===== config.mk =====
export PLATFORM = asap7
export DESIGN_NAME = encrypt_out_packer
export DESIGN_NICKNAME = d
export VERILOG_FILES = /design/src/rtl/encrypt_pkg.sv /design/src/rtl/sync_word_fifo.sv /design/src/rtl/encrypt_out_packer.sv
export SDC_FILE = /design/constraint.sdc
export NUM_CORES = 1
export LEC_CHECK = 0
export ABC_CLOCK_PERIOD_IN_PS = 1060
export BUFFER_PORTS_ARGS = -buffer_cell BUFx2_ASAP7_75t_R
export CORE_ASPECT_RATIO = 0.6
export CORE_UTILIZATION = 60
export CORNER = WC
export DETAILED_ROUTE_END_ITERATION = 10
export PLACE_DENSITY = 0.8
export SLEW_MARGIN = 20
export SYNTH_ARGS = -nofsm -noshare
export SYNTH_HDL_FRONTEND = slang
export SYNTH_SLANG_ARGS = --single-unit

===== constraint.sdc =====
# times in ps, capacitances in fF
create_clock -name clk -period 1060 [get_ports clk]
set_clock_uncertainty 10 [all_clocks]
set_input_delay 212 -clock clk [delete_from_list [all_inputs] [get_ports clk]]
set_output_delay 212 -clock clk [all_outputs]
set_load 3 [all_outputs]

===== src/rtl/encrypt_pkg.sv =====
// Shared widths, types and helpers for the encrypt output path.
package encrypt_pkg;

   localparam int BYTE_W = 8;
   localparam int WORD_W = 32;
   localparam int LANES  = 4;
   localparam int LANE_W = $clog2(LANES);
   // Accumulator covers every lane except the last, which completes the word directly.
   localparam int ACC_W  = (LANES - 1) * BYTE_W;
   // One FIFO entry carries the keep flags above the data word.
   localparam int ENTRY_W = WORD_W + LANES;

   typedef logic [WORD_W-1:0] word_t;
   typedef logic [LANES-1:0]  keep_t;

   // Keep mask with the lowest 'lanes' bits set.
   function automatic keep_t keep_mask(input logic [LANE_W:0] lanes);
      logic [LANES:0] mask;
      mask = ({{LANES{1'b0}}, 1'b1} << lanes) - {{LANES{1'b0}}, 1'b1};
      return mask[LANES-1:0];
   endfunction

endpackage


===== src/rtl/sync_word_fifo.sv =====
// Show-ahead FIFO of packed words with keep flags. The head entry is always
// presented on head_data; an empty FIFO presents zero.
import encrypt_pkg::*;

module sync_word_fifo #(
   parameter  int DEPTH = 4,
   localparam int LW    = $clog2(DEPTH) + 1
) (
   input  logic               clk,
   input  logic               rst,
   input  logic               push,
   input  logic [ENTRY_W-1:0] push_data,
   input  logic               pop,
   output logic [ENTRY_W-1:0] head_data,
   output logic               full,
   output logic               empty,
   output logic [LW-1:0]      level
);

   logic [ENTRY_W-1:0] mem [DEPTH];
   logic [LW-1:0]      wr_ptr_reg;
   logic [LW-1:0]      rd_ptr_reg;
   logic               do_pop;
   logic               do_push;

   // Pointers carry one extra wrap bit so full and empty are distinguishable.
   assign level  = wr_ptr_reg - rd_ptr_reg;
   assign empty  = (level == '0);
   assign full   = (level == LW'(DEPTH));
   assign do_pop = pop && !empty;
   // A pop on the same edge frees the slot a full-FIFO push needs.
   assign do_push = push && (!full || do_pop);

   assign head_data = empty ? '0 : mem[rd_ptr_reg[LW-2:0]];

   // Storage write; contents need no reset because empty masks the head.
   always_ff @(posedge clk) begin
      if (do_push) begin
         mem[wr_ptr_reg[LW-2:0]] <= push_data;
      end
   end

   // Pointer advance on accepted push and pop.
   always_ff @(posedge clk or negedge rst) begin
      if (!rst) begin
         wr_ptr_reg <= '0;
         rd_ptr_reg <= '0;
      end else begin
         if (do_push) wr_ptr_reg <= wr_ptr_reg + 1'b1;
         if (do_pop)  rd_ptr_reg <= rd_ptr_reg + 1'b1;
      end
   end

endmodule


===== src/rtl/encrypt_out_packer.sv =====
// Packs the encrypt stage's byte stream little-endian into 32-bit words with
// keep flags and queues them for the output bus. The byte source cannot be
// stalled, so a word arriving at a full FIFO is dropped and flagged.
import encrypt_pkg::*;

module encrypt_out_packer #(
   parameter  int DEPTH = 4,
   localparam int LW    = $clog2(DEPTH) + 1
) (
   input  logic              clk,
   input  logic              rst,
   input  logic [BYTE_W-1:0] byte_in,
   input  logic              byte_valid,
   input  logic              flush,
   output word_t             word_out,
   output keep_t             word_keep,
   output logic              word_valid,
   input  logic              word_ready,
   output logic [LW-1:0]     level,
   output logic              overflow
);

   localparam logic [LANE_W-1:0] LAST_LANE = LANE_W'(LANES - 1);

   logic [LANE_W-1:0]  lane_reg;
   logic [LANE_W-1:0]  lane_next;
   logic [ACC_W-1:0]   acc_reg;
   logic [ACC_W-1:0]   acc_next;
   logic [ACC_W-1:0]   acc_ins;
   logic               overflow_reg;

   logic               push;
   word_t              push_word;
   keep_t              push_keep;
   logic               pop;
   logic               fifo_full;
   logic               fifo_empty;
   logic [ENTRY_W-1:0] head_data;

   // Accumulator with the incoming byte dropped into the current lane.
   genvar gi;
   generate
      for (gi = 0; gi < LANES - 1; gi++) begin : g_lane
         assign acc_ins[gi*BYTE_W +: BYTE_W] =
            (lane_reg == LANE_W'(gi)) ? byte_in : acc_reg[gi*BYTE_W +: BYTE_W];
      end
   endgenerate

   // Byte packing first, then flush of whatever partial word remains.
   always_comb begin
      push      = 1'b0;
      push_word = '0;
      push_keep = '0;
      lane_next = lane_reg;
      acc_next  = acc_reg;
      if (byte_valid) begin
         if (lane_reg == LAST_LANE) begin
            push      = 1'b1;
            push_word = {byte_in, acc_reg};
            push_keep = '1;
            lane_next = '0;
            acc_next  = '0;
         end else begin
            acc_next  = acc_ins;
            lane_next = lane_reg + 1'b1;
         end
      end
      // A byte that just completed a word leaves lane_next at 0, so the flush is a no-op.
      if (flush && (lane_next != '0)) begin
         push      = 1'b1;
         push_word = {{BYTE_W{1'b0}}, acc_next};
         push_keep = keep_mask({1'b0, lane_next});
         lane_next = '0;
         acc_next  = '0;
      end
   end

   // Packer state and sticky overflow flag.
   always_ff @(posedge clk or negedge rst) begin
      if (!rst) begin
         lane_reg     <= '0;
         acc_reg      <= '0;
         overflow_reg <= 1'b0;
      end else begin
         lane_reg <= lane_next;
         acc_reg  <= acc_next;
         if (push && fifo_full && !pop) begin
            overflow_reg <= 1'b1;
         end
      end
   end

   assign pop = word_valid && word_ready;

   sync_word_fifo #(
      .DEPTH (DEPTH)
   ) u_fifo (
      .clk       (clk),
      .rst       (rst),
      .push      (push),
      .push_data ({push_keep, push_word}),
      .pop       (pop),
      .head_data (head_data),
      .full      (fifo_full),
      .empty     (fifo_empty),
      .level     (level)
   );

   assign word_out   = head_data[WORD_W-1:0];
   assign word_keep  = head_data[ENTRY_W-1:WORD_W];
   assign word_valid = !fifo_empty;
   assign overflow   = overflow_reg;

endmodule


* Word level (Yosys, flattened, before mapping)
Memories as Yosys holds them, arrays and structs flattened.
Index checks and enable logic that the tools add are counted.
** Cells by class
- Add/subtract/negate cells :: 5
- Multiply operators :: 0
- Div/mod/pow operators :: 0
- Magnitude comparators :: 0
- Eq/ne operators :: 4
- Shifts and indexed selects :: 1
- Multiplexer cells :: 21
- Bitwise logic cells :: 0
- Reductions and logical operators :: 13
** Operator list (number)
- $mux 32 :: 3
- $mux 24 :: 3
- $mux 36 :: 1
- $mux 8 :: 3
- $mux 4 :: 3
- $add 3x1->3 const B :: 2
- $logic_and 1x1->1 :: 6
- $mux 2 :: 3
- $mux 1 :: 5
- $eq 2x2->1 const B :: 2
- $shl 1x2->4 const A :: 1
- $sub 4x1->4 const B :: 1
- $eq 3x3->1 const B :: 1
- $logic_not 1->1 :: 3
- $logic_not 3->1 :: 1
- $sub 3x3->3 :: 1
- $add 2x1->2 const B :: 1
- $eq 2x1->1 const B :: 1
- $logic_not 2->1 :: 1
- $reduce_bool 2->1 :: 1
- $logic_or 1x1->1 :: 1
** Word-level totals
- Register bits :: 33
- Bits in latches :: 0
- RAM bits :: 144
- Bits in read-only memories :: 0
- Input bits :: 13
- Output and inout bits :: 41
- Logic and storage cells :: 50
- Memories kept :: 1
** Memory list
- u_fifo.mem :: words 4, bits a word 36, rd ports 1, clocked after memory_dff 0, write ports 1, RTL line sync_word_fifo.sv:20 : logic [ENTRY_W-1:0] mem [DEPTH];

* Longest topological paths before layout
Gate-level depths: netlist of run 1.
- Depth after elaboration :: 9
- Mapped depth :: 12
- Gate-level depth less buffers :: 8

* Cells and area by module
A second synthesis of run 1 with hierarchy kept.
** Second synthesis, totals
- Cells, all modules :: 1059
- Area total of the unflattened synthesis :: 157.522 um^2
** By module, submodules not included
- sync_word_fifo :: instances 1, cells each 823, area an instance 126.642 um^2, seq. area each 44.265 um^2
- encrypt_out_packer :: instances 1, cells each 236, area an instance 30.880 um^2, seq. area each 10.235 um^2

* Worst setup path before layout of run 1
OpenSTA, ideal clock, no wires.
- Path type :: register -> output
- Start point :: reg u_fifo.rd_ptr_reg[0]
- End point :: out word_keep[0]
- Arrival time :: 584.0 ps
- Required time :: 838.0 ps
- Slack :: 254.0 ps
- Stages on the path, launching flop included :: 12
- Path buffers :: 4
- Path through :: DFFASRHQNx1 -> BUFx2 -> BUFx2 -> INVx1 -> AND2x2 -> FAx1 -> XNOR2x1 -> XNOR2x1 -> NAND3x1 -> BUFx2 -> BUFx2 -> OA21x2
** Between the ends
- Longest elaborated chain between the ends :: 3
- Elaborated cells between the ends (all ways) :: 4
- Those cells by class :: 1 x add/sub; 1 x mux; 1 x reduce/logical; 1 x memory
** RTL lines
- start: declaration :: RTL line sync_word_fifo.sv:22 : logic [LW-1:0] rd_ptr_reg;
- start signal: assignment :: RTL line sync_word_fifo.sv:50 : if (do_pop) rd_ptr_reg <= rd_ptr_reg + 1'b1;
- $sub 3x3->3 :: RTL line sync_word_fifo.sv:27 : assign level = wr_ptr_reg - rd_ptr_reg;
- $logic_not 3->1 :: RTL line sync_word_fifo.sv:28 : assign empty = (level == '0);
- $mux 36 * :: RTL line sync_word_fifo.sv:34 : assign head_data = empty ? '0 : mem[rd_ptr_reg[LW-2:0]];
- end: declaration :: RTL line encrypt_out_packer.sv:16 : output keep_t word_keep,
Every way passes the cells marked *; elsewhere a longest branch is shown, timed or not.

* Worst setup path after layout of run 1
- Start point :: reg u_fifo.wr_ptr_reg[0]
- End point :: out word_out[11]
** Between the ends
- Longest elaborated chain between the ends :: 3
** RTL lines
- start: declaration :: RTL line sync_word_fifo.sv:21 : logic [LW-1:0] wr_ptr_reg;
- start signal: assignment :: RTL line sync_word_fifo.sv:49 : if (do_push) wr_ptr_reg <= wr_ptr_reg + 1'b1;
- $sub 3x3->3 :: RTL line sync_word_fifo.sv:27
- $logic_not 3->1 :: RTL line sync_word_fifo.sv:28
- $mux 36 :: RTL line sync_word_fifo.sv:34
- end: declaration :: RTL line encrypt_out_packer.sv:15 : output word_t word_out,
No other way between the ends.

==> impl_metrics.ini, run 1 <==
[status]
outcome = complete, no violations

[timing]
setup_tns_ps = 0
period_share = 0.876
worstMarginPinSlew_ps = 236
maxSlewHeadroom = 0.261
setup_viol_count_final = 0
rsz0062_at_grt = false
drv_slew = 0
layout_min_cycle_time_ps = 928
clock.fmax_ghz = 1.08
hold_violations = 0

[finish]
largest_reg_flops = 144
multiInputGateArea_um2 = 61.1
ff_latch_area_um2 = 54.5
design_area_um2 = 137
drive_above_1_share = 0.295
synthToLayoutAreaGrowth_pct = 5.72
final_util = 0.653
nNetsFinal = 1049
fill_cells = 1067
antenna_cells = 0

[power]
p_clk_frac = 0.130
p_per_area_nw_per_um2 = 6540
p_leak_nw = 1490
swShare = 0.367
peakVddDrop_uv = 2550
p_comb_frac = 0.528
seqPwrFrac = 0.342
switching_power_mw = 0.329
internal_power_mw = 0.565

[yosys]
syn_inst = 1006
synth-main-ff-cell = DFFHQNx1
synth_seq_cells = 177
synth.most_common_cell = DFFHQNx1
synth_area_um2 = 130
syn_avg_cell_area_um2 = 0.129
async_reset_ff_frac = 0.186
ys_warn_count = 1
ys_seq_area_frac = 0.420
synth_common_cells = DFFHQNx1 (144), INVx1 (139), OA21x2 (101)
yosysTopAreaCell = DFFHQNx1
synth_cell_types = 33
synthTopCellsByArea = DFFHQNx1 (32%), DFFASRHQNx1 (9.6%), OA21x2 (7.9%), OA211x2 (6.5%), NAND2x1 (5.9%)
netlist.area_leader.share = 0.324

[die]
rows = 41
ios = 54
die_area_um2 = 281
core_um2 = 210
die_y_um = 13.4
fp.dieW_um = 21.0
floorplan.initialDensity = 0.618

[critical_path]
crit_start = u_fifo.wr_ptr_reg[0]
worstPathMaxFanout = 29
worst_ep_required_time_ps = 838
worstSetupEndpointType = output pin
critPathKind = reg -> out
startpoint_type = register
cp.arrival_ps = 706
r2r-start = u_fifo.wr_ptr_reg[0]

[routing]
wl_m3_um = 1190
ant_nets = 0
drt-total-wl_um = 2710
dr.pass1.iters = 4
drt-m2-wl_um = 1060
wl_m4_um = 424
first_iter_violations = 317
drc_errors = 0
wire_per_inst_um = 2.40
vias_per_cell = 8.23
vias = 9295

[global_route]
grt_pass1_vias = 7899
grt_overflow_total = 0
grtUsageTotal = 0.118
grt_pass1_wl_um = 4210
grt_start_max_net_pins = 75

[run]
cap_violations = 0

[clock_network]
numCtsBuffers = 17
path_clk_slew_ps = 24
cts_tree = built
cts_sinks = 177
cts.path.max_buffers = 2
postCtsSetupBuffers = 0
cts_hold_buf = 0
htree_levels = 4
clk_latency_ps = 126
cts_resized = 0
cts-root-buf = BUFx4

[place]
post_dp_cell_area_um2 = 131
portBuffers = 53
gp_congestion = 0.587
dp_hpwl_um = 1710

[worst_hold_path]
worstHoldStart = u_fifo.mem[3][0]
hp-class = reg -> reg
[worst max-delay path, stage by stage, from the launching register on]
cell and delay [ps]:
DFFASRHQNx1 122, AND2x2 54, FAx1 41, XNOR2x1 52, XNOR2x1 31, NAND3x1 84, BUFx3 96, OA21x2 52
BUFx2 35
[area by class of cell]
cell class,instances,share of cell area
Clock buffer,26,0.0302
Sequential cell,177,0.397
Tie cell,33,0.0105
Multi-Input combinational cell,589,0.446
Inverter,139,0.0444
Tap cell,82,0.0174
Timing Repair Buffer,78,0.0511
Clock inverter,5,0.00287
[worst paths after layout]
| path | to | slack, ps | depth (start not counted) |
|---|---|---|---|
| max in group asynchronous | acc_reg[14] | 857 | 1 |
| max reg2reg | u_fifo.mem[3][15] | 340 | 9 |
| min in group asynchronous | acc_reg[22] | 122 | 1 |
| min reg2reg | u_fifo.mem[3][0] | 68 | 1 |
| max | word_out[11] | 132 | 8 |
| min | u_fifo.mem[3][0] | 68 | 1 |
[metrics by stage]
step | instances | setup slack, ps | hold WS, ps | power, mW
finish | 1129 | 132 | 68.1 | 0.896
global route | 1129 | 100 | 69.4 | 0.927
CTS | 1119 | 130 | 68.8 | 0.886
detailed placement | 1088 | 266 | 68.5 | 0.774
global placement | 1088 | 272 | 67.5 | 0.769
floorplan | 1038 | 254 | 65.8 | 0.700
[power by group through the flow]
stage | registers (mW) | logic (mW) | clock network (mW)
6_report | 0.306 | 0.473 | 0.117
5_1_grt | 0.310 | 0.495 | 0.122
3_5_place_dp | 0.312 | 0.462 | 0
2_1_floorplan | 0.307 | 0.392 | 0
4_1_cts | 0.306 | 0.463 | 0.117
3_3_place_gp | 0.311 | 0.458 | 0
[logic make-up after synthesis]
kind of cell,share of synthesized area
xor+xnor,0.0126
buf+inv,0.108
flops,0.420
simple gates,0.136
other cells,0.000337
compound gates,0.319
fa+ha+maj,0.00360
[per-layer routing]
layer / track usage / share of wire / up-vias
M6: 0 / 0 / 0
M3: 0.211 / 0.44 / 726
M7: 0 / 0 / -
M4: 0.0438 / 0.16 / 58
M1: - / - / 3459
M2: 0.310 / 0.39 / 5050
M5: 0.0158 / 0.011 / 2
[layout by cell type, fill, tap and decap left out, types with 2 or more instances in the layout]
cell type / count
BUFx3: 3
INVx1: 138
BUFx10: 20
AND2x2: 4
OA21x2: 101
AO21x1: 85
BUFx4: 2
DFFASRHQNx1: 33
AND4x1: 26
AOI22x1: 8
AO32x1: 16
XNOR2x2: 7
AND3x1: 65
NAND2x1: 88
AO21x2: 5
OA211x2: 72
DFFHQNx1: 144
MAJx2: 2
XNOR2x1: 2
BUFx4f: 2
AOI21x1: 58
OAI21x1: 4
BUFx5: 2
BUFx6f: 4
BUFx2: 69
BUFx12f: 2
NAND2x2: 4
AO22x1: 33
INVx3: 4
TIEHIx1: 33
(Power assumes the default switching activity.)
==> inputs of run 2 (changes only) <==
--- a/config.mk
+++ b/config.mk
@@ -5,7 +5,7 @@
 export SDC_FILE = /design/constraint.sdc
 export NUM_CORES = 1
 export LEC_CHECK = 0
-export ABC_CLOCK_PERIOD_IN_PS = 1060
+export ABC_CLOCK_PERIOD_IN_PS = 858
 export BUFFER_PORTS_ARGS = -buffer_cell BUFx2_ASAP7_75t_R
 export CORE_ASPECT_RATIO = 0.6
 export CORE_UTILIZATION = 60
==> constraint.sdc (replaced) <==
# times in ps, capacitances in fF
create_clock -name clk -period 858 [get_ports clk]
set_clock_uncertainty 10 [all_clocks]
set_input_delay 171.6 -clock clk [delete_from_list [all_inputs] [get_ports clk]]
set_output_delay 171.6 -clock clk [all_outputs]
set_load 3 [all_outputs]
==> run 2 against run 1 <==
Net effect: sequential share of layout area up 0.14 points; largest cell class unchanged; critical path type unchanged; setup slack worse by 110 ps; design area down 0.36%; critical path depth down 2; via count down 0.91%; sequential cell count unchanged; wire length down 0.37%; sequential power up 24%.
==> impl_metrics.ini, run 2 (same netlist as run 1, synthesis figures left out) <==
[die]
ios = 54
floorplan.initialDensity = 0.618
die_area_um2 = 281
die_y_um = 13.4
fp.dieW_um = 21.0
core_um2 = 210
rows = 41

[clock_network]
htree_levels = 4
cts_hold_buf = 0
cts.path.max_buffers = 2
clk_latency_ps = 127
postCtsSetupBuffers = 0
numCtsBuffers = 17
cts_resized = 0
cts_sinks = 177
path_clk_slew_ps = 25
cts-root-buf = BUFx4
cts_tree = built

[place]
gp_congestion = 0.569
portBuffers = 53
post_dp_cell_area_um2 = 131
dp_hpwl_um = 1710
dp_cells = 1093

[finish]
synthToLayoutAreaGrowth_pct = 5.34
finalNonFillerCells = 1122
nNetsFinal = 1044
layout_common_cells = DFFHQNx1 (144), INVx1 (138), OA21x2 (101)
antenna_cells = 0
drive_above_1_share = 0.290
design_area_um2 = 137
largest_reg_flops = 144
final_common_cell = DFFHQNx1

[timing]
hold_violations = 0
worstMarginPinSlew_ps = 253
maxSlewHeadroom = 0.211
layout_min_cycle_time_ps = 836
rsz0062_at_grt = false
setup_tns_ps = 0
clock.fmax_ghz = 1.20
period_share = 0.975
holdWs_ps = 68.1
drv_slew = 0
setup_viol_count_final = 0

[critical_path]
cp_cell_sequence = BUFx2, XNOR2x2, NAND3x1, BUFx3, OA21x2, BUFx2
worstPathMaxFanout = 40
regToRegSetupSlack_ps = 187
cp.arrival_ps = 655
slowest_stage = BUFx2
r2r_end = u_fifo.wr_ptr_reg[1]
startpoint_type = register
critPathKind = reg -> out
crit_top_cell = BUFx2
max_stage_delay_ps = 117
r2r-start = u_fifo.rd_ptr_reg[1]
worstSetupEndpointType = output pin
worst_ep_required_time_ps = 676
reg2reg_depth = 7

[power]
peakVddDrop_uv = 3600
total_power_mw = 1.12
p_leak_nw = 1470
p_per_area_nw_per_um2 = 8190

[routing]
vias = 9210
wire_per_inst_um = 2.41
drc_errors = 0
ant_nets = 0
dr.pass1.iters = 4
drt-total-wl_um = 2700
vias_per_cell = 8.21
first_iter_violations = 285

[global_route]
grt_overflow_total = 0
grtUsageTotal = 0.118
grt_pass1_vias = 7898
grt_pass1_wl_um = 4200
grt_start_max_net_pins = 81

[worst_hold_path]
worstHoldStart = u_fifo.mem[1][7]
hp-class = reg -> reg
hold_end = u_fifo.mem[1][7]
holdPathStages = 1

[status]
outcome = complete, no violations

[run]
cap_violations = 0
run 2: cell types whose count changed in the layout (fill, tap and decap cells not counted):
cell | previous run | this run
BUFx4 | 2 | 1
BUFx24 | 0 | 2
INVx5 | 1 | 0
BUFx12f | 2 | 0
BUFx6f | 4 | 2
BUFx4f | 2 | 1
INVx3 | 4 | 2
BUFx10 | 20 | 19
BUFx5 | 2 | 3
run 2: worst max path at each step:
stage / startpoint / endpoint / slack [ps] / cells past startpoint
2_1_floorplan: u_fifo.rd_ptr_reg[0] / word_keep[0] / 92 / 11
3_3_place_gp: u_fifo.rd_ptr_reg[0] / word_out[11] / 160 / 6
3_5_place_dp: u_fifo.rd_ptr_reg[0] / word_out[15] / 162 / 6
4_1_cts: u_fifo.rd_ptr_reg[0] / word_out[4] / 23 / 6
5_1_grt: u_fifo.rd_ptr_reg[1] / word_out[12] / 1 / 6
6_report: u_fifo.rd_ptr_reg[1] / word_out[12] / 22 / 6
run 2: layout make-up:
class | instances | area [um2]
fill | 1124 | 73.2
multi-input combinational | 589 | 61.1
sequential | 177 | 54.5
inverter | 139 | 6.09
timing repair buffer | 73 | 5.64
clock buffer | 27 | 5.26
tap | 82 | 2.39
tie | 33 | 1.44
clock inverter | 2 | 0.146
run 2: worst max-delay path, delay by kind of cell (launching register included):
| kind | cells | cell delay [ps] |
|---|---|---|
| compound gates | 1 | 58 |
| simple gates | 1 | 27 |
| xor+xnor | 1 | 93 |
| buf+inv | 3 | 242 |
| flops | 1 | 94 |
run 2: per-layer routing:
layer / global-route usage / wire [um] / up-vias
M1: - / - / 3447
M2: 0.318 / 1060 / 4985
M3: 0.205 / 1180 / 726
M4: 0.0386 / 418 / 50
M5: 0.0229 / 42 / 2
M6: 0 / 0 / 0
M7: 0 / 0 / -
run 2: per-stage QoR:
stage / worst slack [ps] / utilization
finish: 21.6 / 0.651
global placement: 160 / 0.625
floorplan: 92.4 / -
global route: 1.33 / 0.651
detailed placement: 162 / 0.625
CTS: 23.0 / 0.651
run 2: report_power, final:
part / total, mW / internal, mW / switching (mW)
Combinational: 0.572 / 0.285 / 0.286
Clock: 0.168 / 0.0998 / 0.0677
Sequential: 0.379 / 0.328 / 0.0506
==> inputs of run 3 (changes only) <==
--- a/config.mk
+++ b/config.mk
@@ -7,7 +7,6 @@
 export LEC_CHECK = 0
 export ABC_CLOCK_PERIOD_IN_PS = 858
 export BUFFER_PORTS_ARGS = -buffer_cell BUFx2_ASAP7_75t_R
-export CORE_ASPECT_RATIO = 0.6
 export CORE_UTILIZATION = 60
 export CORNER = WC
 export DETAILED_ROUTE_END_ITERATION = 10
==> run 3 against run 2 <==
Net effect: clock power up 14%; clock-buffer cell count unchanged; total power up 2.7%; hold slack worse by 30 ps.
==> impl_metrics.ini, run 3 (same netlist as run 1, synthesis figures left out) <==
[timing]
rsz0062_at_grt = false
holdWs_ps = 37.8
hold_violations = 0
maxSlewHeadroom = 0.271
clock.fmax_ghz = 1.20
drv_slew = 0
setup_tns_ps = 0
period_share = 0.972
layout_min_cycle_time_ps = 834
setup_viol_count_final = 0
worstMarginPinSlew_ps = 233

[routing]
vias = 9027
wire_per_inst_um = 2.22
first_iter_violations = 241
drc_errors = 0
ant_nets = 0
drt-total-wl_um = 2580
vias_per_cell = 7.78
dr.pass1.iters = 4

[critical_path]
max_stage_delay_ps = 89
worstPathMaxFanout = 59
slowest_stage = DFFASRHQNx1
cp_cell_sequence = BUFx5, BUFx5, BUFx16f, BUFx16f, NAND2x1, OA211x2, OA21x2, BUFx2
startpoint_type = register
worst_ep_required_time_ps = 676
worstSetupEndpointType = output pin
cp.arrival_ps = 652
critPathKind = reg -> out

[global_route]
grt_pass1_wl_um = 4120
grt_pass1_vias = 8059
grt_use_m2 = 0.265
grt_start_max_net_pins = 88
grt_use_m4 = 0.0260
grtUsageTotal = 0.114
grt_util_m3 = 0.239
grt_overflow_total = 0
grt.busiest_layer = M2

[place]
gp_congestion = 0.557
dp_hpwl_um = 1560
portBuffers = 53

[clock_network]
cts-root-buf = BUFx4
htree_levels = 4
path_clk_slew_ps = 27
cts_sinks = 177
clk_latency_ps = 126
cts_tree = built
numCtsBuffers = 17
cts_hold_buf = 0
cts.path.max_buffers = 2

[finish]
antenna_cells = 0
largest_reg_flops = 144
nNetsFinal = 1053
synthToLayoutAreaGrowth_pct = 8.35
layout_common_cells = DFFHQNx1 (144), INVx1 (138), OA21x2 (101)
final_common_cell = DFFHQNx1
drive_above_1_share = 0.298

[status]
outcome = complete, no violations

[die]
fp.dieW_um = 16.7
rows = 54
floorplan.initialDensity = 0.608
core_um2 = 213
die_area_um2 = 279
ios = 54
die_y_um = 16.7

[worst_hold_path]
hp-class = in -> async

[power]
peakVddDrop_uv = 2490
p_per_area_nw_per_um2 = 8180
p_leak_nw = 1530

[run]
cap_violations = 0
## run 3: where the power goes
part | internal (mW) | switching [mW]
registers | 0.328 | 0.0488
clock network | 0.118 | 0.0729
logic | 0.293 | 0.286
## run 3: critical path, delay by kind of cell, from the launching register on
family / cells / cell delay, ps
buffers and inverters: 5 / 306
AO/OA/AOI/OAI: 2 / 91
flip-flops: 1 / 89
AND/OR/NAND/NOR: 1 / 17
## run 3: what timing repair did
item,4_1_cts,5_1_grt
setup endpoints to repair,0,34
setup buffers,0,2
resized for setup,0,2
## run 3: layer usage
| metal | wire, um | up-vias |
|---|---|---|
| M1 | - | 3470 |
| M2 | 920 | 4914 |
| M3 | 1320 | 587 |
| M4 | 295 | 56 |
| M5 | 42 | 0 |
| M6 | 0 | 0 |
| M7 | 0 | - |
## run 3: area by class of cell
cell class / count / area [um2]
clock inverter: 5 / 0.714
clock buffer: 27 / 5.99
sequential: 177 / 54.5
tie: 33 / 1.44
inverter: 139 / 6.09
timing repair buffer: 82 / 7.49
fill: 1108 / 72.8
multi-input combinational: 589 / 61.1
tap: 108 / 3.15
## run 3: path summary, 6_finish.rpt
check | start | cells after the start | to | slack [ps]
max | u_fifo.rd_ptr_reg[0] | 8 | word_out[15] | 24
min | rst | 1 | acc_reg[21] | 38
max reg2reg | lane_reg[0] | 6 | u_fifo.mem[1][34] | 204
min reg2reg | u_fifo.mem[1][3] | 1 | u_fifo.mem[1][3] | 68
max in group asynchronous | rst | 3 | acc_reg[15] | 665
min in group clk | u_fifo.mem[1][3] | 1 | u_fifo.mem[1][3] | 68
## run 3: stage by stage
stage	power [mW]	instances	utilization	area [um2]	setup slack [ps]
3_5_place_dp	0.957	1118	0.619	132	142
5_1_grt	1.19	1160	0.659	141	3.13
2_1_floorplan	0.864	1038	-	131	92.4
4_1_cts	1.14	1150	0.650	139	3.16
6_report	1.15	1160	0.659	141	24.4
3_3_place_gp	0.950	1116	0.617	132	149
